The PDK used here is IHP SG13G2 with a modified .lib file: the timing, capacitance and power values were changed, while the .lef, .gds and wire RC files are unchanged. All results below are for the modified .lib, and differ from what the original PDK gives.

`src/rtl/led_pattern_seq.sv`:
```
// LED pattern sequencer: synchronised switch inputs, SPEED-scaled step prescaler and
// four step patterns (blink, running light, bounce, bar fill) on a registered 10-LED output.
module led_pattern_seq #(
  parameter int unsigned TICK_DIV = 6_250_000
) (
  input  logic       CLOCK_50,
  input  logic       RESET,
  input  logic [1:0] MODE,
  input  logic [1:0] SPEED,
  input  logic       PAUSE,
  output logic [9:0] LEDR,
  output logic       TICK
);

  typedef enum logic [1:0] {
    ModeBlink  = 2'b00,
    ModeRun    = 2'b01,
    ModeBounce = 2'b10,
    ModeBar    = 2'b11
  } mode_e;

  typedef enum logic {
    DirUp   = 1'b0,
    DirDown = 1'b1
  } dir_e;

  logic [1:0] r_mode_s1, r_mode_s2;
  logic [1:0] r_speed_s1, r_speed_s2;
  logic       r_pause_s1, r_pause_s2;

  mode_e       r_mode_q;
  logic [31:0] r_cnt;
  logic [3:0]  r_pos;
  dir_e        r_dir;
  logic [9:0]  r_led;
  logic        r_tick;

  mode_e       w_mode_sync;
  logic [31:0] w_limit;
  logic        w_step;
  logic        w_restart;
  logic [3:0]  w_pos_nxt;
  dir_e        w_dir_nxt;
  logic [9:0]  w_led_nxt;
  logic [10:0] w_bar;
  logic [9:0]  w_led_init;

  always_ff @(posedge CLOCK_50 or posedge RESET) begin
    if (RESET) begin
      r_mode_s1  <= 2'b00;
      r_mode_s2  <= 2'b00;
      r_speed_s1 <= 2'b00;
      r_speed_s2 <= 2'b00;
      r_pause_s1 <= 1'b0;
      r_pause_s2 <= 1'b0;
    end else begin
      r_mode_s1  <= MODE;
      r_mode_s2  <= r_mode_s1;
      r_speed_s1 <= SPEED;
      r_speed_s2 <= r_speed_s1;
      r_pause_s1 <= PAUSE;
      r_pause_s2 <= r_pause_s1;
    end
  end

  // Compare with >= so a SPEED decrease below the running count steps immediately.
  always_comb begin
    w_mode_sync = mode_e'(r_mode_s2);
    w_limit     = 32'(TICK_DIV) << r_speed_s2;
    w_step      = (r_cnt >= (w_limit - 32'd1));
    w_restart   = (w_mode_sync != r_mode_q);
  end

  always_comb begin
    w_pos_nxt = r_pos;
    w_dir_nxt = r_dir;
    w_led_nxt = r_led;
    w_bar     = 11'd0;
    unique case (r_mode_q)
      ModeBlink: begin
        w_led_nxt = ~r_led;
      end
      ModeRun: begin
        w_pos_nxt = (r_pos >= 4'd9) ? 4'd0 : r_pos + 4'd1;
        w_led_nxt = 10'd1 << w_pos_nxt;
      end
      ModeBounce: begin
        // End positions turn around immediately so neither end is shown twice in a row.
        if (r_pos > 4'd9) begin
          w_pos_nxt = 4'd0;
          w_dir_nxt = DirUp;
        end else if (r_dir == DirUp) begin
          if (r_pos == 4'd9) begin
            w_pos_nxt = 4'd8;
            w_dir_nxt = DirDown;
          end else begin
            w_pos_nxt = r_pos + 4'd1;
          end
        end else begin
          if (r_pos == 4'd0) begin
            w_pos_nxt = 4'd1;
            w_dir_nxt = DirUp;
          end else begin
            w_pos_nxt = r_pos - 4'd1;
          end
        end
        w_led_nxt = 10'd1 << w_pos_nxt;
      end
      ModeBar: begin
        w_pos_nxt = (r_pos >= 4'd10) ? 4'd0 : r_pos + 4'd1;
        w_bar     = (11'd1 << w_pos_nxt) - 11'd1;
        w_led_nxt = w_bar[9:0];
      end
      default: begin
        w_pos_nxt = 4'd0;
      end
    endcase
  end

  always_comb begin
    w_led_init = 10'h000;
    if (w_mode_sync == ModeRun || w_mode_sync == ModeBounce) begin
      w_led_init = 10'h001;
    end
  end

  always_ff @(posedge CLOCK_50 or posedge RESET) begin
    if (RESET) begin
      r_mode_q <= ModeBlink;
      r_cnt    <= 32'd0;
      r_pos    <= 4'd0;
      r_dir    <= DirUp;
      r_led    <= 10'h000;
      r_tick   <= 1'b0;
    end else if (w_restart) begin
      r_mode_q <= w_mode_sync;
      r_cnt    <= 32'd0;
      r_pos    <= 4'd0;
      r_dir    <= DirUp;
      r_led    <= w_led_init;
      r_tick   <= 1'b0;
    end else if (r_pause_s2) begin
      r_tick <= 1'b0;
    end else if (w_step) begin
      r_cnt  <= 32'd0;
      r_pos  <= w_pos_nxt;
      r_dir  <= w_dir_nxt;
      r_led  <= w_led_nxt;
      r_tick <= 1'b1;
    end else begin
      r_cnt  <= r_cnt + 32'd1;
      r_tick <= 1'b0;
    end
  end

  assign LEDR = r_led;
  assign TICK = r_tick;

endmodule

```
`config.mk`:
```
export PLATFORM = ihp-sg13g2
export DESIGN_NAME = led_pattern_seq
export DESIGN_NICKNAME = d
export VERILOG_FILES = /design/src/rtl/led_pattern_seq.sv
export SDC_FILE = /design/constraint.sdc
export NUM_CORES = 1
export LEC_CHECK = 0
export BUFFER_PORTS_ARGS = -buffer_cell sg13g2_buf_2
export CORE_MARGIN = 20
export CORE_UTILIZATION = 60
export DETAILED_ROUTE_END_ITERATION = 16
export LIB_FILES = /design/modified/sg13g2_stdcell_typ_1p20V_25C.lib
export PLACE_DENSITY = 0.78
export SLEW_MARGIN = 20
export SYNTH_ARGS = -nofsm -noshare
export SYNTH_HDL_FRONTEND = slang
export SYNTH_SLANG_ARGS = --single-unit
export TNS_END_PERCENT = 50
```
`constraint.sdc`:
```
create_clock -name CLOCK_50 -period 2.9 [get_ports CLOCK_50]
set_input_delay 0 -clock CLOCK_50 [delete_from_list [all_inputs] [get_ports CLOCK_50]]
set_output_delay 0 -clock CLOCK_50 [all_outputs]
set_load 0.03 [all_outputs]
```
`ihp-sg13g2_excerpts/config.mk`:
```
# Excerpt of ihp-sg13g2/config.mk
# A value set with ?= is a default, which the design's own settings replace.
export DONT_USE_CELLS += \
sg13g2_lgcp_1 \
sg13g2_sighold \
sg13g2_slgcp_1 \
sg13g2_dfrbp_2
export CORE_MARGIN ?= 17.5
export PLACE_DENSITY ?= 0.65
export MIN_ROUTING_LAYER    ?= Metal2
export MAX_ROUTING_LAYER    ?= Metal5
```
`ihp-sg13g2_excerpts/tech.lef`:
```
# Excerpt of ihp-sg13g2/lef/sg13g2_tech.lef
LAYER Metal1
  TYPE ROUTING ;
  DIRECTION HORIZONTAL ;
  PITCH 0.42 ;
  WIDTH 0.16 ;
END Metal1
LAYER Metal2
  TYPE ROUTING ;
  DIRECTION VERTICAL ;
  PITCH 0.48 ;
  WIDTH 0.20 ;
END Metal2
LAYER Metal3
  TYPE ROUTING ;
  DIRECTION HORIZONTAL ;
  PITCH 0.42 ;
  WIDTH 0.20 ;
END Metal3
LAYER Metal4
  TYPE ROUTING ;
  DIRECTION VERTICAL ;
  PITCH 0.48 ;
  WIDTH 0.20 ;
END Metal4
LAYER Metal5
  TYPE ROUTING ;
  DIRECTION HORIZONTAL ;
  PITCH 0.42 ;
  WIDTH 0.20 ;
END Metal5
# Excerpt of ihp-sg13g2/lef/sg13g2_stdcell.lef
SITE CoreSite
  CLASS CORE ;
  SIZE 0.48 BY 3.78 ;
END CoreSite
```
`ihp-sg13g2_excerpts/setRC.tcl`:
```
# Excerpt of ihp-sg13g2/setRC.tcl
# kohm/um and pF/um, for estimates until the routed wires are extracted.
set_layer_rc -layer Metal2 -resistance 2.53519E-03 -capacitance 1.69121E-04
set_layer_rc -layer Metal3 -resistance 1.54329E-03 -capacitance 1.82832E-04
set_layer_rc -layer Metal4 -resistance 6.31424E-04 -capacitance 1.66454E-04
set_layer_rc -layer Metal5 -resistance 6.84051E-04 -capacitance 8.57431E-05
set_wire_rc -signal -resistance 2.07259E-03 -capacitance 1.73072E-04
set_wire_rc -clock -resistance 2.48603E-03 -capacitance 1.44812E-04
```
`ihp-sg13g2_excerpts/modified/cells.lib`:
```
/* Modified .lib (not the original IHP SG13G2 values) */
/* Excerpt of the modified library that the flow read. It holds, for a selection of cell families,
   the type with the most total area after synthesis of the first run. It also covers part of the
   worst setup path after layout of the first run. Delay tables are given for some arcs of that
   path, cut to the rows and columns near its slews and loads. Where several tables fit an arc's
   edges, the slowest sets its delay; tables that set no delay on this path are left out. Further
   tables are examples, with their first few index points only. Other cells, attributes and tables
   are omitted. */
/* /design/modified/sg13g2_stdcell_typ_1p20V_25C.lib (modified) */
library (sg13g2_stdcell_typ_1p20V_25C) {
  delay_model : table_lookup;
  capacitive_load_unit (1,pf);
  leakage_power_unit : "1pW";
  time_unit : "1ns";
  voltage_unit : "1V";
  nom_voltage : 1.2;
  power_lut_template (POWER_7x7ds1) {
    variable_1 : input_transition_time;
    variable_2 : total_output_net_capacitance;
  }
  lu_table_template (TIMING_DELAY_7x7ds1) {
    variable_1 : input_net_transition;
    variable_2 : total_output_net_capacitance;
  }
  power_lut_template (passive_POWER_7x1ds1) {
    variable_1 : input_transition_time;
  }
  cell (sg13g2_a21oi_1) {
    area : 9.072;
    cell_leakage_power : 64.1071;
    pin (Y) {
      direction : "output";
      function : "!((A1*A2)+B1)";
    }
    pin (A1) {
      direction : "input";
      capacitance : 0.00301392;
    }
    pin (A2) {
      direction : "input";
      capacitance : 0.00304949;
    }
    pin (B1) {
      direction : "input";
      capacitance : 0.00287829;
    }
  }
  cell (sg13g2_a221oi_1) {
    area : 14.5152;
    pin (Y) {
      direction : "output";
      function : "!((A1*A2)+(B1*B2)+C1)";
      timing () {
        related_pin : "A1";
        timing_sense : negative_unate;
        timing_type : combinational;
        when : "(A2 * B1 * !B2 * !C1)";
        cell_rise (TIMING_DELAY_7x7ds1) {
          index_1 ("0.0186, 0.0966");
          index_2 ("0.001, 0.0234, 0.039");
          values ( \
            "0.0704814, 0.202851, 0.293648", \
            "0.0891904, 0.222948, 0.313971" \
          );
        }
      }
    }
    pin (A1) {
      direction : "input";
      capacitance : 0.00296655;
    }
    pin (A2) {
      direction : "input";
      capacitance : 0.00300247;
    }
    pin (B1) {
      direction : "input";
      capacitance : 0.00292453;
    }
    pin (B2) {
      direction : "input";
      capacitance : 0.00302059;
    }
    pin (C1) {
      direction : "input";
      capacitance : 0.0028559;
    }
  }
  cell (sg13g2_and2_1) {
    area : 9.072;
    cell_leakage_power : 104.584;
    pin (X) {
      direction : "output";
      function : "(A*B)";
      timing () {
        related_pin : "A";
        timing_sense : positive_unate;
        timing_type : combinational;
        cell_rise (TIMING_DELAY_7x7ds1) {
          index_1 ("0.0186, 0.0966, 0.174");
          index_2 ("0.001, 0.0234, 0.039");
          values ( \
            "0.053701, 0.109416, 0.144816", \
            "0.0797746, 0.136278, 0.171616", \
            "0.0968849, 0.154058, 0.189579" \
          );
        }
      }
    }
    pin (A) {
      direction : "input";
      capacitance : 0.0021866;
    }
    pin (B) {
      direction : "input";
      capacitance : 0.00218106;
    }
  }
  cell (sg13g2_buf_1) {
    area : 7.2576;
    cell_leakage_power : 86.0473;
    pin (X) {
      direction : "output";
      function : "A";
      timing () {
        related_pin : "A";
        timing_sense : positive_unate;
        timing_type : combinational;
        cell_rise (TIMING_DELAY_7x7ds1) {
          index_1 ("0.0186, 0.0966, 0.174, 0.3294");
          index_2 ("0.001, 0.0234, 0.039, 0.0648");
          values ( \
            "0.0387667, 0.0899457, 0.123935, 0.180039", \
            "0.06472, 0.116398, 0.150443, 0.206458", \
            "0.0809546, 0.133208, 0.167188, 0.223298", \
            "0.103668, 0.158109, 0.192025, 0.247882" \
          );
        }
      }
    }
    pin (A) {
      direction : "input";
      capacitance : 0.00296504;
    }
  }
  cell (sg13g2_dfrbpq_1) {
    area : 48.9888;
    cell_leakage_power : 316.52;
    pin (Q) {
      direction : "output";
      function : "IQ";
      timing () {
        related_pin : "CLK";
        timing_sense : non_unate;
        timing_type : rising_edge;
        cell_rise (TIMING_DELAY_7x7ds1) {
          index_1 ("0.0186, 0.0966, 0.174");
          index_2 ("0.0234, 0.039, 0.0648");
          values ( \
            "0.177245, 0.211898, 0.269394", \
            "0.207762, 0.242507, 0.299717", \
            "0.2282, 0.262937, 0.320138" \
          );
        }
      }
    }
    pin (CLK) {
      direction : "input";
      capacitance : 0.00321283;
      internal_power () {
        rise_power (passive_POWER_7x1ds1) {
          index_1 ("0.0186, 0.0966, 0.174");
          values ( \
            "0.0104945, 0.0101275, 0.0101526" \
          );
        }
      }
    }
    pin (D) {
      direction : "input";
      capacitance : 0.00164676;
    }
    pin (RESET_B) {
      direction : "input";
      capacitance : 0.00590053;
    }
    ff (IQ,IQN) {
      clear : "RESET_B'";
      clocked_on : "CLK";
      next_state : "D";
    }
  }
  cell (sg13g2_inv_1) {
    area : 5.4432;
    cell_leakage_power : 49.7725;
    pin (Y) {
      direction : "output";
      function : "!(A)";
      timing () {
        related_pin : "A";
        timing_sense : negative_unate;
        timing_type : combinational;
        cell_fall (TIMING_DELAY_7x7ds1) {
          index_1 ("0.0966, 0.174");
          index_2 ("0.0234, 0.039");
          values ( \
            "0.106065, 0.139934", \
            "0.136706, 0.176555" \
          );
        }
      }
    }
    pin (A) {
      direction : "input";
      capacitance : 0.00278143;
    }
  }
  cell (sg13g2_mux2_1) {
    area : 18.144;
    cell_leakage_power : 219.242;
    pin (X) {
      direction : "output";
      function : "(!S*A0)+(S*A1)";
      timing () {
        related_pin : "A0";
        timing_sense : positive_unate;
        timing_type : combinational;
        cell_rise (TIMING_DELAY_7x7ds1) {
          index_1 ("0.0186, 0.0966, 0.174");
          index_2 ("0.001, 0.0234");
          values ( \
            "0.074652, 0.141382", \
            "0.108209, 0.175254", \
            "0.131045, 0.198933" \
          );
        }
      }
    }
    pin (A0) {
      direction : "input";
      capacitance : 0.00283616;
    }
    pin (A1) {
      direction : "input";
      capacitance : 0.0029423;
    }
    pin (S) {
      direction : "input";
      capacitance : 0.00515132;
    }
  }
  cell (sg13g2_nand2_1) {
    area : 7.2576;
    cell_leakage_power : 60.9342;
    pin (Y) {
      direction : "output";
      function : "!(A*B)";
      internal_power () {
        related_pin : "B";
        rise_power (POWER_7x7ds1) {
          index_1 ("0.0186, 0.0966, 0.174");
          index_2 ("0.001, 0.0234");
          values ( \
            "0.00140025, 0.00150616", \
            "0.00129074, 0.00140844", \
            "0.00137425, 0.00136417" \
          );
        }
      }
    }
    pin (A) {
      direction : "input";
      capacitance : 0.00383829;
    }
    pin (B) {
      direction : "input";
      capacitance : 0.0039609;
    }
  }
  cell (sg13g2_nand2b_2) {
    area : 14.5152;
    pin (Y) {
      direction : "output";
      function : "!(!A_N*B)";
      timing () {
        related_pin : "A_N";
        timing_sense : positive_unate;
        timing_type : combinational;
        cell_rise (TIMING_DELAY_7x7ds1) {
          index_1 ("0.174, 0.3294, 0.6408");
          index_2 ("0.001, 0.0468");
          values ( \
            "0.125905, 0.19179", \
            "0.162234, 0.230667", \
            "0.214053, 0.28829" \
          );
        }
      }
    }
    pin (A_N) {
      direction : "input";
      capacitance : 0.00292557;
    }
    pin (B) {
      direction : "input";
      capacitance : 0.00746883;
    }
  }
  cell (sg13g2_nor2_1) {
    area : 7.2576;
    cell_leakage_power : 47.2664;
    pin (Y) {
      direction : "output";
      function : "!(A+B)";
      internal_power () {
        related_pin : "B";
        rise_power (POWER_7x7ds1) {
          index_1 ("0.0186, 0.0966");
          index_2 ("0.001, 0.0234");
          values ( \
            "0.00156733, 0.00186049", \
            "0.0015088, 0.00168276" \
          );
        }
      }
    }
    pin (A) {
      direction : "input";
      capacitance : 0.00340556;
    }
    pin (B) {
      direction : "input";
      capacitance : 0.00326935;
    }
  }
  cell (sg13g2_nor3_2) {
    area : 16.3296;
    pin (Y) {
      direction : "output";
      function : "!(A+B+C)";
      timing () {
        related_pin : "B";
        timing_sense : negative_unate;
        timing_type : combinational;
        cell_rise (TIMING_DELAY_7x7ds1) {
          index_1 ("0.0186, 0.0966, 0.174");
          index_2 ("0.001, 0.0468");
          values ( \
            "0.0491701, 0.20474", \
            "0.0678251, 0.226851", \
            "0.0788918, 0.246753" \
          );
        }
      }
    }
    pin (A) {
      direction : "input";
      capacitance : 0.00645085;
    }
    pin (B) {
      direction : "input";
      capacitance : 0.00644202;
    }
    pin (C) {
      direction : "input";
      capacitance : 0.00624047;
    }
  }
  cell (sg13g2_o21ai_1) {
    area : 9.072;
    cell_leakage_power : 79.7832;
    pin (Y) {
      direction : "output";
      function : "!((A1+A2)*B1)";
      timing () {
        related_pin : "B1";
        timing_sense : negative_unate;
        timing_type : combinational;
        when : "(!A1 * A2)";
        cell_fall (TIMING_DELAY_7x7ds1) {
          index_1 ("0.0966, 0.174, 0.3294");
          index_2 ("0.001, 0.0234");
          values ( \
            "0.0508055, 0.163256", \
            "0.0617329, 0.196671", \
            "0.0757137, 0.248199" \
          );
        }
      }
    }
    pin (A1) {
      direction : "input";
      capacitance : 0.00330412;
    }
    pin (A2) {
      direction : "input";
      capacitance : 0.00327379;
    }
    pin (B1) {
      direction : "input";
      capacitance : 0.00314544;
    }
  }
  cell (sg13g2_or2_1) {
    area : 9.072;
    cell_leakage_power : 54.0006;
    pin (X) {
      direction : "output";
      function : "(A+B)";
      timing () {
        related_pin : "A";
        timing_sense : positive_unate;
        timing_type : combinational;
        cell_rise (TIMING_DELAY_7x7ds1) {
          index_1 ("0.0186, 0.0966, 0.174");
          index_2 ("0.001, 0.0234, 0.039");
          values ( \
            "0.047348, 0.102766, 0.13925", \
            "0.0785655, 0.134424, 0.170952", \
            "0.0986975, 0.155286, 0.19178" \
          );
        }
      }
    }
    pin (A) {
      direction : "input";
      capacitance : 0.00301187;
    }
    pin (B) {
      direction : "input";
      capacitance : 0.00280249;
    }
  }
  cell (sg13g2_xor2_1) {
    area : 14.5152;
    cell_leakage_power : 140.461;
    pin (X) {
      direction : "output";
      function : "(A^B)";
      timing () {
        related_pin : "A";
        timing_sense : non_unate;
        timing_type : combinational;
        cell_rise (TIMING_DELAY_7x7ds1) {
          index_1 ("0.0186, 0.0966, 0.174");
          index_2 ("0.001, 0.0234");
          values ( \
            "0.0575517, 0.186854", \
            "0.0855928, 0.219292", \
            "0.102753, 0.246597" \
          );
        }
      }
    }
    pin (A) {
      direction : "input";
      capacitance : 0.0064347;
    }
    pin (B) {
      direction : "input";
      capacitance : 0.00575188;
    }
  }
}
```
The following results are with the modified .lib, not the original.
Cells and area after synthesis of the first run, for the excerpt's cell types
{"lib_cell": "dfrbpq_1", "count": 54, "total_area_um2": 2645.4}
{"lib_cell": "nor2_1", "count": 49, "total_area_um2": 355.6}
{"lib_cell": "nand2_1", "count": 42, "total_area_um2": 304.8}
{"lib_cell": "o21ai_1", "count": 31, "total_area_um2": 281.2}
{"lib_cell": "xor2_1", "count": 16, "total_area_um2": 232.2}
{"lib_cell": "a21oi_1", "count": 21, "total_area_um2": 190.5}
{"lib_cell": "a221oi_1", "count": 8, "total_area_um2": 116.1}
{"lib_cell": "inv_1", "count": 21, "total_area_um2": 114.3}
{"lib_cell": "and2_1", "count": 9, "total_area_um2": 81.6}
{"lib_cell": "buf_1", "count": 11, "total_area_um2": 79.8}
{"lib_cell": "or2_1", "count": 8, "total_area_um2": 72.6}
{"lib_cell": "mux2_1", "count": 3, "total_area_um2": 54.4}
{"lib_cell": "nor3_2", "count": 2, "total_area_um2": 32.7}
{"lib_cell": "nand2b_2", "count": 1, "total_area_um2": 14.5}
{"lib_cell": "other types (15)", "count": 127, "total_area_um2": 1347.6}
{"lib_cell": "all cells", "count": 403, "total_area_um2": 5923.5}

Slew, load and delay along the final worst setup path of the first run
Loads are pin plus wire capacitance. Wire resistance can move a delay away from a plain table lookup.
{"block": "layout_path_start", "kind": "register to register", "launch_clk_at_ns": 0.1856}
{"lib_cell": "dfrbpq_1", "pins": "CLK to Q", "edges": "rise to rise", "wire_delay_in_ns": 0.0000, "input_transition_ns": 0.0379, "fanout": 5, "output_load_pF": 0.0235, "cell_delay_ns": 0.1848, "t_out_ns": 0.3704}
{"lib_cell": "buf_1", "pins": "A to X", "edges": "rise to rise", "wire_delay_in_ns": 0.0002, "input_transition_ns": 0.0810, "fanout": 5, "output_load_pF": 0.0223, "cell_delay_ns": 0.1083, "t_out_ns": 0.4790}
{"lib_cell": "buf_1", "pins": "A to X", "edges": "rise to rise", "wire_delay_in_ns": 0.0004, "input_transition_ns": 0.0767, "fanout": 8, "output_load_pF": 0.0411, "cell_delay_ns": 0.1480, "t_out_ns": 0.6273}
{"lib_cell": "inv_1", "pins": "A to Y", "edges": "rise to fall", "wire_delay_in_ns": 0.0001, "input_transition_ns": 0.1344, "fanout": 5, "output_load_pF": 0.0245, "cell_delay_ns": 0.1235, "t_out_ns": 0.7509}
{"lib_cell": "a221oi_1", "pins": "A1 to Y", "edges": "fall to rise", "wire_delay_in_ns": 0.0002, "input_transition_ns": 0.0896, "fanout": 1, "output_load_pF": 0.0063, "cell_delay_ns": 0.1190, "t_out_ns": 0.8702}
{"lib_cell": "o21ai_1", "pins": "B1 to Y", "edges": "rise to fall", "wire_delay_in_ns": 0.0001, "input_transition_ns": 0.0978, "fanout": 1, "output_load_pF": 0.0065, "cell_delay_ns": 0.0784, "t_out_ns": 0.9487}
{"lib_cell": "a221oi_1", "pins": "A2 to Y", "edges": "fall to rise", "wire_delay_in_ns": 0.0001, "input_transition_ns": 0.0608, "fanout": 1, "output_load_pF": 0.0050, "cell_delay_ns": 0.1125, "t_out_ns": 1.0612}
{"lib_cell": "a21o_1", "pins": "A2 to X", "edges": "rise to rise", "wire_delay_in_ns": 0.0000, "input_transition_ns": 0.0882, "fanout": 2, "output_load_pF": 0.0084, "cell_delay_ns": 0.0910, "t_out_ns": 1.1522}
{"lib_cell": "a221oi_1", "pins": "A2 to Y", "edges": "rise to fall", "wire_delay_in_ns": 0.0001, "input_transition_ns": 0.0318, "fanout": 3, "output_load_pF": 0.0144, "cell_delay_ns": 0.0800, "t_out_ns": 1.2323}
{"lib_cell": "nor3_2", "pins": "B to Y", "edges": "fall to rise", "wire_delay_in_ns": 0.0001, "input_transition_ns": 0.0831, "fanout": 7, "output_load_pF": 0.0326, "cell_delay_ns": 0.1736, "t_out_ns": 1.4060}
{"lib_cell": "nand2b_2", "pins": "A_N to Y", "edges": "rise to rise", "wire_delay_in_ns": 0.0004, "input_transition_ns": 0.1764, "fanout": 3, "output_load_pF": 0.0155, "cell_delay_ns": 0.1472, "t_out_ns": 1.5536}
{"lib_cell": "buf_1", "pins": "A to X", "edges": "rise to rise", "wire_delay_in_ns": 0.0002, "input_transition_ns": 0.0535, "fanout": 8, "output_load_pF": 0.0337, "cell_delay_ns": 0.1242, "t_out_ns": 1.6779}
{"lib_cell": "buf_1", "pins": "A to X", "edges": "rise to rise", "wire_delay_in_ns": 0.0004, "input_transition_ns": 0.1116, "fanout": 8, "output_load_pF": 0.0361, "cell_delay_ns": 0.1471, "t_out_ns": 1.8254}
{"lib_cell": "nor2_1", "pins": "A to Y", "edges": "rise to fall", "wire_delay_in_ns": 0.0004, "input_transition_ns": 0.1192, "fanout": 1, "output_load_pF": 0.0053, "cell_delay_ns": 0.0537, "t_out_ns": 1.8794}
{"block": "layout_capture", "t_arrival_ns": 1.8795, "required_time_ns": 2.9952, "slack_ns": 1.1157}

The following results are with the modified .lib, not the original.
==> impl_metrics.ini, run 1 <==
[run_status]
status = completed

[routing]
ant_nets = 0
metal2_length_mm = 4.82
routed_wl_mm = 9.77
wl_metal4_um = 325
wl_metal3_mm = 4.63
num_vias = 2926
drc_errors = 0
avgViaCountPerCell = 6.53
drt-wirelength-per-cell_um = 21.8
drt_iter0_markers = 223
drt_pass1_iterations = 4

[clocking]
cts_max_level = 3
worstSkewPairLatency_ns = 0.19
cts_tree = done
clock-sinks = 54
cts.path.max_buffers = 2
clkTransAtPathRegs_ns = 0.04
clk_root_buffer_cell = buf_4
cts_buffers = 9
cts.repair.resized = 0

[logic_synthesis]
seq_area_frac_synth_pct = 44.7
syn_inst = 403
yosys_register_bits = 54
ys.warnings.count = 1
syn_area_um2 = 5920
syn-num-nets = 410
synthFlopType = dfrbpq_1
avgSynthCellArea_um2 = 14.7
ys_types = 29

[worst_setup_path]
crit_top_cell = buf_1
rr_endpoint = r_cnt[9]
slowest_delay_ns = 0.18
cp_data_arrival_time_ns = 1.88
start_kind = register
r2r_cells = 13
timing.rr.start = r_speed_s2[1]
endpoint_kind = register
slowest_stage = dfrbpq_1
crit_fanout = 8
cp.required_ns = 3.00
r2r_setup_slack_ns = 1.12
worst-path-buf-inv = 5
critical-path-top-delay-family = buffers and inverters
path_class = register to register
crit_chain = buf_1, buf_1, inv_1, a221oi_1, o21ai_1, a221oi_1, a21o_1, a221oi_1, nor3_2, nand2b_2, buf_1, buf_1, nor2_1
crit_start = r_speed_s2[1]

[timing]
setup_tns_ns = 0
setup_viol = 0
hold_violations = 0
fmax_mhz = 560
rsz0062_at_grt = false
clock_skew_ns = 0.00746
layout_min_cycle_time_ns = 1.78
slew_headroom_pct = 87.5
maxSlewViolCount = 0
period_share_pct = 61.5
tightest_slew_ns = 0.314
worst_slack_ns = 1.12
fanout_violations = 0

[floorplan]
die-area_um2 = 19400
io_pins = 18
chipWidth_um = 139
rows = 25
start_util_pct = 63.4
tap-cell-count = 0
core-area_um2 = 9340
die_h_um = 139

[grt]
grt_max_degree = 9
grtUsageTotal_pct = 7.24
grt_pass1_vias = 2861
grt_antenna_before_repair = 0
grt.overflow.total = 0
grt_first_pass_wirelength_mm = 16.5

[pwr]
powerDensity_nw_per_um2 = 203
p_sw_uw = 234
power.total_mw = 1.29
swShare_pct = 18.1
ir_drop_mv = 1.97
intPower_mw = 1.06
p_leak_nw = 121
p_seq_share_pct = 75.0
combPwrFrac_pct = 5.7
pwr-share-clk_pct = 19.3

[layout]
layout.nets = 455
drive_above_1_share_pct = 6.92
final_area_um2 = 6380
syn2layout_area_growth_pct = 7.75
num_antenna_cells = 0
final_cells = 448

[place]
preCtsSetupSlack_ns = 1.16
postPlaceCellArea_um2 = 6150
port_buffers = 17
place_inst = 432
hpwl_mm = 7.66
routabilityCongestion = 0.514

[worst_hold_path]
worst_hold_path_type = input port to async pin

[job]
drv_cap = 0
==> synthesized netlist by cell type, types with 8 or more instances <==
| master | instances | area (um2) |
|---|---|---|
| nand3_1 | 23 | 209 |
| a21oi_1 | 21 | 191 |
| a221oi_1 | 8 | 116 |
| dfrbpq_1 | 54 | 2650 |
| a22oi_1 | 13 | 141 |
| nand2b_1 | 17 | 154 |
| nand4_1 | 12 | 131 |
| xor2_1 | 16 | 232 |
| o21ai_1 | 31 | 281 |
| nor2_1 | 49 | 356 |
| nor3_1 | 14 | 127 |
| and2_1 | 9 | 81.6 |
| xnor2_1 | 13 | 189 |
| inv_1 | 21 | 114 |
| or2_1 | 8 | 72.6 |
| nand2_1 | 42 | 305 |
| buf_1 | 11 | 79.8 |
==> per-stage QoR <==
stage	utilization [%]	hold slack (ns)
2_1_floorplan	-	0.0258
3_3_place_gp	65.8	0.0719
3_5_place_dp	65.8	0.0712
4_1_cts	68.3	0.0990
5_1_grt	68.3	0.103
6_report	68.3	0.106
==> metal layers <==
layer / up-vias / GRT usage, % / share of wire [%]
Metal4: 0 / 0.144 / 3.3
Metal5: - / 0 / 0
Metal2: 1344 / 17.5 / 49
Metal3: 65 / 12.0 / 47
Metal1: 1517 / - / -
==> layout make-up <==
class                           instances  area (um2)
Inverter                               21         114
Clock buffer                           11         149
Fill cell                             464        2960
Multi-Input combinational cell        310        3020
Timing Repair Buffer                   52         454
Sequential cell                        54        2650
==> cells in the final DEF (no fill, tap or decap), types with 4 or more instances in the layout <==
master and count:
dfrbpq_1 54, nor2_1 49, nand2_1 42, o21ai_1 31, buf_1 30, nand3_1 23, inv_1 21, a21oi_1 21
buf_2 19, nand2b_1 17, xor2_1 16, nor3_1 14, a22oi_1 13, xnor2_1 13, nand4_1 12, and2_1 9
buf_4 9, a221oi_1 8, or2_1 8, nor2b_1 7, nand3b_1 6, dlygate4sd3_1 5, and4_1 4, a21o_1 4
==> cell families after synthesis <==
kind of cell	after synthesis	share of synthesized area, %
AND/OR/NAND/NOR	201	29.8
flip-flops	54	44.7
AO/OA/AOI/OAI	77	13.2
multiplexers	3	0.919
buffers and inverters	39	4.35
XOR/XNOR	29	7.11
==> worst max-delay path by stage <==
stage / endpoint / slack [ns] / cells past startpoint
after floorplan: LEDR[0] / 1.58 / 10
after global placement: r_cnt[12] / 1.24 / 13
after detailed placement: r_cnt[9] / 1.16 / 13
after CTS: r_cnt[9] / 1.13 / 13
after global routing: r_cnt[9] / 0.96 / 13
final: r_cnt[9] / 1.12 / 13
==> flip-flops by register name, summed over array words and instances (netlist names) <==
| name | cells |
|---|---|
| r_cnt | 26 |
| LEDR | 10 |
| r_pos | 4 |
| r_mode_q | 2 |
| r_mode_s1 | 2 |
| r_mode_s2 | 2 |
| r_speed_s1 | 2 |
| r_speed_s2 | 2 |
| TICK | 1 |
| r_dir | 1 |
| r_pause_s1 | 1 |
| r_pause_s2 | 1 |
==> power groups by stage <==
stage               Combinational [mW]  Sequential [mW]  Clock, mW
floorplan                       0.0474            0.983          0
global placement                0.0683            0.981          0
detailed placement              0.0700            0.981          0
CTS                             0.0734            0.970      0.257
global route                    0.0822            0.970      0.280
finish                          0.0731            0.970      0.250
==> what timing repair did <==
| action | 4_1_cts | 5_1_grt |
|---|---|---|
| setup buffers | 0 | 0 |
| hold buffers | 5 | 0 |
| endpoints found under the hold margin | 5 | 0 |
Note: power is estimated with default switching activity, not from simulation.
==> run 2, diff against run 1 <==
--- a/config.mk
+++ b/config.mk
@@ -7,10 +7,10 @@
 export LEC_CHECK = 0
 export BUFFER_PORTS_ARGS = -buffer_cell sg13g2_buf_2
 export CORE_MARGIN = 20
-export CORE_UTILIZATION = 60
+export CORE_UTILIZATION = 55
 export DETAILED_ROUTE_END_ITERATION = 16
 export LIB_FILES = /design/modified/sg13g2_stdcell_typ_1p20V_25C.lib
-export PLACE_DENSITY = 0.78
+export PLACE_DENSITY = 0.75
 export SLEW_MARGIN = 20
 export SYNTH_ARGS = -nofsm -noshare
 export SYNTH_HDL_FRONTEND = slang
==> constraint.sdc (replaced) <==
create_clock -name CLOCK_50 -period 1.5 [get_ports CLOCK_50]
set_input_delay 0 -clock CLOCK_50 [delete_from_list [all_inputs] [get_ports CLOCK_50]]
set_output_delay 0 -clock CLOCK_50 [all_outputs]
set_load 0.03 [all_outputs]
The following results are with the modified .lib, not the original.
==> run 2 against run 1 <==
Compared with the run above: cell count is 3.1% higher; global-route usage hardly changed; clock power grew 94%; flip-flop and latch count unchanged; non-clock buffer count rose by 14; wire length grew 7.7%; worst hold slack improved by 0.012 ns; die area rose by 6.4%; worst setup slack lost 1.0 ns; power grew 94%; largest cell class unchanged.
==> impl_metrics.ini, run 2 (synthesis gave the netlist of run 1 again) <==
[run_status]
status = completed

[worst_setup_path]
path_class = register to register
timing.rr.start = r_speed_s2[1]
cp.required_ns = 1.59
endpoint_kind = register
start_kind = register
crit_fanout = 6
cp_data_arrival_time_ns = 1.52
crit_start = r_speed_s2[1]

[place]
routabilityCongestion = 0.478
hpwl_mm = 8.05
port_buffers = 17
place_inst = 441

[floorplan]
rows = 26
die-area_um2 = 20700
core-area_um2 = 10100
start_util_pct = 58.4
io_pins = 18
tap-cell-count = 0
die_h_um = 144
chipWidth_um = 144

[timing]
maxSlewViolCount = 0
layout_min_cycle_time_ns = 1.43
slew_headroom_pct = 90.0
rsz0062_at_grt = true
setup_viol = 0
fmax_mhz = 701
hold_violations = 0
fin_hold_ws_ns = 0.118
setup_tns_ns = 0
fanout_violations = 0
tightest_slew_ns = 0.251
clock_skew_ns = 0.00647
period_share_pct = 95.1

[clocking]
clk_root_buffer_cell = buf_4
cts_buffers = 9
cts_max_level = 3
clock-sinks = 54
clkTransAtPathRegs_ns = 0.04
cts_tree = done
cts.path.max_buffers = 2
worstSkewPairLatency_ns = 0.19

[pwr]
ir_drop_mv = 4.21
powerDensity_nw_per_um2 = 385
p_leak_nw = 140

[grt]
grt_first_pass_wirelength_mm = 17.3
grt_pass1_vias = 2962
grt_antenna_before_repair = 0
grt.overflow.total = 0
grtUsageTotal_pct = 7.27
grt_max_degree = 9

[layout]
final_cells = 462
most-common-layout-cells = dfrbpq_1 (52), nor2_1 (48), nand2_1 (41), buf_1 (35), o21ai_1 (31)
drive_above_1_share_pct = 10.2
final_util_pct = 64.5
multi_input_area_um2 = 3040
final_common_cell = dfrbpq_1
fillCellCount = 532
seq_area_um2 = 2650
largest_reg_flops = 26
top_register = r_cnt
num_antenna_cells = 0
layout.nets = 469
syn2layout_area_growth_pct = 10.4

[routing]
drc_errors = 0
ant_nets = 0
routed_wl_mm = 10.5
avgViaCountPerCell = 6.41
num_vias = 2962
drt_iter0_markers = 206
drt-wirelength-per-cell_um = 22.8
drt_pass1_iterations = 4

[worst_hold_path]
worst_hold_path_type = input port to async pin

[job]
drv_cap = 0
[run 2: final cells by class]
cell class | count | area share [%]
timing repair buffer | 66 | 8.91
clock buffer | 11 | 2.28
sequential | 54 | 40.5
inverter | 21 | 1.75
multi-input combinational | 310 | 46.5
[run 2: through the flow]
stage	power (mW)	worst slack [ns]	cell area, um2
final	2.51	0.0742	6540
after floorplan	1.99	0.177	5920
after detailed placement	2.04	0.0528	6230
after CTS	2.52	0.0513	6460
after global routing	2.59	-0.00901	6540
after global placement	2.03	0.131	6230
[run 2: worst paths after layout]
path,endpoint,slack [ns],depth (start not counted)
setup / recovery,LEDR[0],0.07,11
hold / removal,r_mode_s1[1],0.12,2
setup reg to reg,LEDR[0],0.07,11
hold reg to reg,r_speed_s2[0],0.16,0
max in group asynchronous,r_cnt[14],0.99,4
min in group CLOCK_50,r_speed_s2[0],0.16,0
[run 2: where the power goes]
part / switching [mW] / internal (mW) / total [mW]
logic: 0.111 / 0.0400 / 0.151
registers: 0.0166 / 1.86 / 1.88
clock network: 0.335 / 0.151 / 0.486
total: 0.462 / 2.05 / 2.51
[run 2: routing by layer]
| layer | track usage (%) | wire (um) | up-vias |
|---|---|---|---|
| Metal3 | 12.1 | 4910 | 79 |
| Metal5 | 0 | 0 | - |
| Metal2 | 17.5 | 5210 | 1337 |
| Metal4 | 0 | 399 | 0 |
| Metal1 | - | - | 1546 |
[run 2: worst max-delay path: stages (launching register included)]
cell      delay [ns]
dfrbpq_1        0.20
buf_1           0.12
o21ai_1         0.10
a221oi_1        0.10
o21ai_1         0.06
a221oi_1        0.10
a21o_1          0.10
a221oi_1        0.08
nor3_2          0.09
nand2b_2        0.16
buf_1           0.08
mux2_1          0.15
[run 2: repair_timing]
item | in CTS | in global routing
setup buffers | 0 | 5
gates resized for setup | 0 | 11
setup endpoints to repair | 0 | 37
hold buffers | 5 | 0
hold endpoints to repair | 5 | 0
==> run 3, diff against run 2 <==
--- a/config.mk
+++ b/config.mk
@@ -5,12 +5,13 @@
 export SDC_FILE = /design/constraint.sdc
 export NUM_CORES = 1
 export LEC_CHECK = 0
+export ABC_AREA = 1
 export BUFFER_PORTS_ARGS = -buffer_cell sg13g2_buf_2
 export CORE_MARGIN = 20
-export CORE_UTILIZATION = 55
+export CORE_UTILIZATION = 54
 export DETAILED_ROUTE_END_ITERATION = 16
 export LIB_FILES = /design/modified/sg13g2_stdcell_typ_1p20V_25C.lib
-export PLACE_DENSITY = 0.75
+export PLACE_DENSITY = 0.74
 export SLEW_MARGIN = 20
 export SYNTH_ARGS = -nofsm -noshare
 export SYNTH_HDL_FRONTEND = slang
The following results are with the modified .lib, not the original.
==> run 3 against run 2 <==
Compared with the run above: wire length shrank 8.6%; clock skew is essentially flat; power grew 17%; core utilization shrank 2.0 points; cell area shrank 3.5%; register-to-register slack gained 0.06 ns.
==> impl_metrics.ini, run 3 <==
[logic_synthesis]
synth_top_area_cell = dfrbpq_1
ys_types = 27
syn-num-nets = 439
synthFlopType = dfrbpq_1
seq_area_frac_synth_pct = 46.1
syn_inst = 432
synth.top_cell.area_share_pct = 46.1
yosysMostFrequentCell = nor2_1
syn_area_um2 = 5730
synth_area_leaders = dfrbpq_1 (46%), nor2_1 (12%), inv_1 (8.1%)
yosys_register_bits = 54
ys.warnings.count = 1
ys_top_cells_by_count = nor2_1 (96), inv_1 (85), dfrbpq_1 (54), a21oi_1 (42), nor3_1 (41)
avgSynthCellArea_um2 = 13.3

[routing]
drt_pass1_iterations = 4
drt-wirelength-per-cell_um = 19.9
ant_nets = 0
drt_iter0_markers = 162
avgViaCountPerCell = 5.76
routed_wl_mm = 9.61
num_vias = 2787
drc_errors = 0

[timing]
setup_viol = 0
period_share_pct = 91.2
hold_violations = 0
layout_min_cycle_time_ns = 1.37
fanout_violations = 0
maxSlewViolCount = 0
rsz0062_at_grt = true
slew_headroom_pct = 89.6
fmax_mhz = 731
clock_skew_ns = 0.00600
tightest_slew_ns = 0.261

[worst_hold_path]
worst_hold_path_type = input port to async pin

[clocking]
cts_buffers = 9
clkTransAtPathRegs_ns = 0.04
cts_tree = done
cts.path.max_buffers = 2
clk_root_buffer_cell = buf_4
clock-sinks = 54
cts_max_level = 3
worstSkewPairLatency_ns = 0.19

[worst_setup_path]
endpoint_kind = register
crit_fanout = 7
r2r_cells = 14
crit_top_cell = nor2_2
crit_cells = 14
slowest_stage = dfrbpq_1
slowest_delay_ns = 0.19
crit_chain = xor2_1, nor2_2, nand2_2, inv_4, nor2_2, nand2_2, nor2_2, inv_2, nor3_2, and2_2, nand2_2, nor2_2, nor2_1, nor3_1
worst-path-buf-inv = 2
r2r_setup_slack_ns = 0.13
critical-path-top-delay-family = simple AND/OR/NAND/NOR gates
path_class = register to register
timing.rr.start = r_mode_q[0]
cp.required_ns = 1.58
cp_data_arrival_time_ns = 1.45
start_kind = register
rr_endpoint = r_cnt[18]
crit_start = r_mode_q[0]
endpoint = r_cnt[18]

[floorplan]
core-area_um2 = 10100
chipWidth_um = 143
die_h_um = 143
rows = 26
start_util_pct = 56.8
io_pins = 18
die-area_um2 = 20500
tap-cell-count = 0

[grt]
grt.overflow.total = 0
grt_max_degree = 9
grt_pass1_vias = 2859
grt_first_pass_wirelength_mm = 16.1
grtUsageTotal_pct = 6.84
grt_antenna_before_repair = 0

[layout]
most-common-layout-cells = nor2_1 (94), inv_1 (84), dfrbpq_1 (53), a21oi_1 (42), nor3_1 (41)
num_antenna_cells = 0
largest_reg_flops = 26
top_register = r_cnt
final_common_cell = nor2_1
drive_above_1_share_pct = 12.4
final_area_um2 = 6310
layout.nets = 491
syn2layout_area_growth_pct = 10.0

[pwr]
powerDensity_nw_per_um2 = 465
ir_drop_mv = 7.69
p_leak_nw = 142
power.total_mw = 2.94

[job]
drv_cap = 0

[run_status]
status = completed

[place]
routabilityCongestion = 0.480
hpwl_mm = 7.71
postPlaceCellArea_um2 = 6050
port_buffers = 17
[run 3: changes by cell type after synthesis, sizes merged, moves of 8 or more]
cell	previous run	this run
nor2	49	105
nand2b	18	1
nor3	16	45
nand2	42	30
xnor2	13	5
inv	21	89
nand4	12	1
buf	18	5
o21ai	31	2
nand3	23	3
a21oi	21	43
or2	8	0
xor2	16	3
[run 3: cell families after synthesis]
kind of cell | synth area share [%]
simple gates | 30.9
xor+xnor | 2.03
buf+inv | 9.37
compound gates | 11.6
flops | 46.1
[run 3: final cells by class]
type                       count  area (um2)
clock buffer                  11         149
fill                         561        3790
sequential                    54        2650
multi-input combinational    284        2570
timing repair buffer          46         445
inverter                      89         497
[run 3: per-layer routing]
| layer | routed length, um | GRT usage, % | vias up |
|---|---|---|---|
| Metal1 | - | - | 1521 |
| Metal2 | 4890 | 16.5 | 1216 |
| Metal3 | 4480 | 11.4 | 47 |
| Metal4 | 209 | 0.0463 | 3 |
| Metal5 | 31 | 0 | - |
[run 3: how the worst min path moves through the flow]
stage                 start           end  slack (ns)  cells after the start
CTS                   RESET  r_mode_s1[1]        0.07                      2
detailed placement  MODE[0]  r_mode_s1[0]        0.07                      1
global route          RESET  r_mode_s1[1]        0.07                      2
finish                RESET  r_mode_s1[1]        0.07                      2
global placement      PAUSE    r_pause_s1        0.07                      1
floorplan           MODE[0]  r_mode_s1[0]        0.03                      0
[run 3: worst reg2reg max path, delay by kind of cell (launching register included)]
family        cells  stage delay (ns)
flops             1             0.19
xor+xnor          1             0.15
buf+inv           2             0.07
simple gates     11             0.86
[run 3: timing repair]
item | in CTS | in global routing
hold buffers | 5 | 0
hold endpoints to repair | 5 | 0
setup buffers | 0 | 1
setup endpoints to repair | 0 | 28
resized for setup | 0 | 5
[run 3: metrics by stage]
step	setup slack, ns	util [%]	TNS (ns)	std cells	hold slack [ns]
after detailed placement	0.0931	59.9	0	467	0.0718
after global routing	-0.0217	62.5	-0.0217	484	0.0699
after global placement	0.106	59.9	0	467	0.0719
after floorplan	0.335	-	0	432	0.0258
final	0.131	62.5	0	484	0.0694
after CTS	0.0813	62.2	0	483	0.0654
[run 3: report_power, final]
group | internal (mW) | switching (mW)
clock | 0.151 | 0.337
sequential | 1.93 | 0.0497
combinational | 0.116 | 0.350
total | 2.20 | 0.736
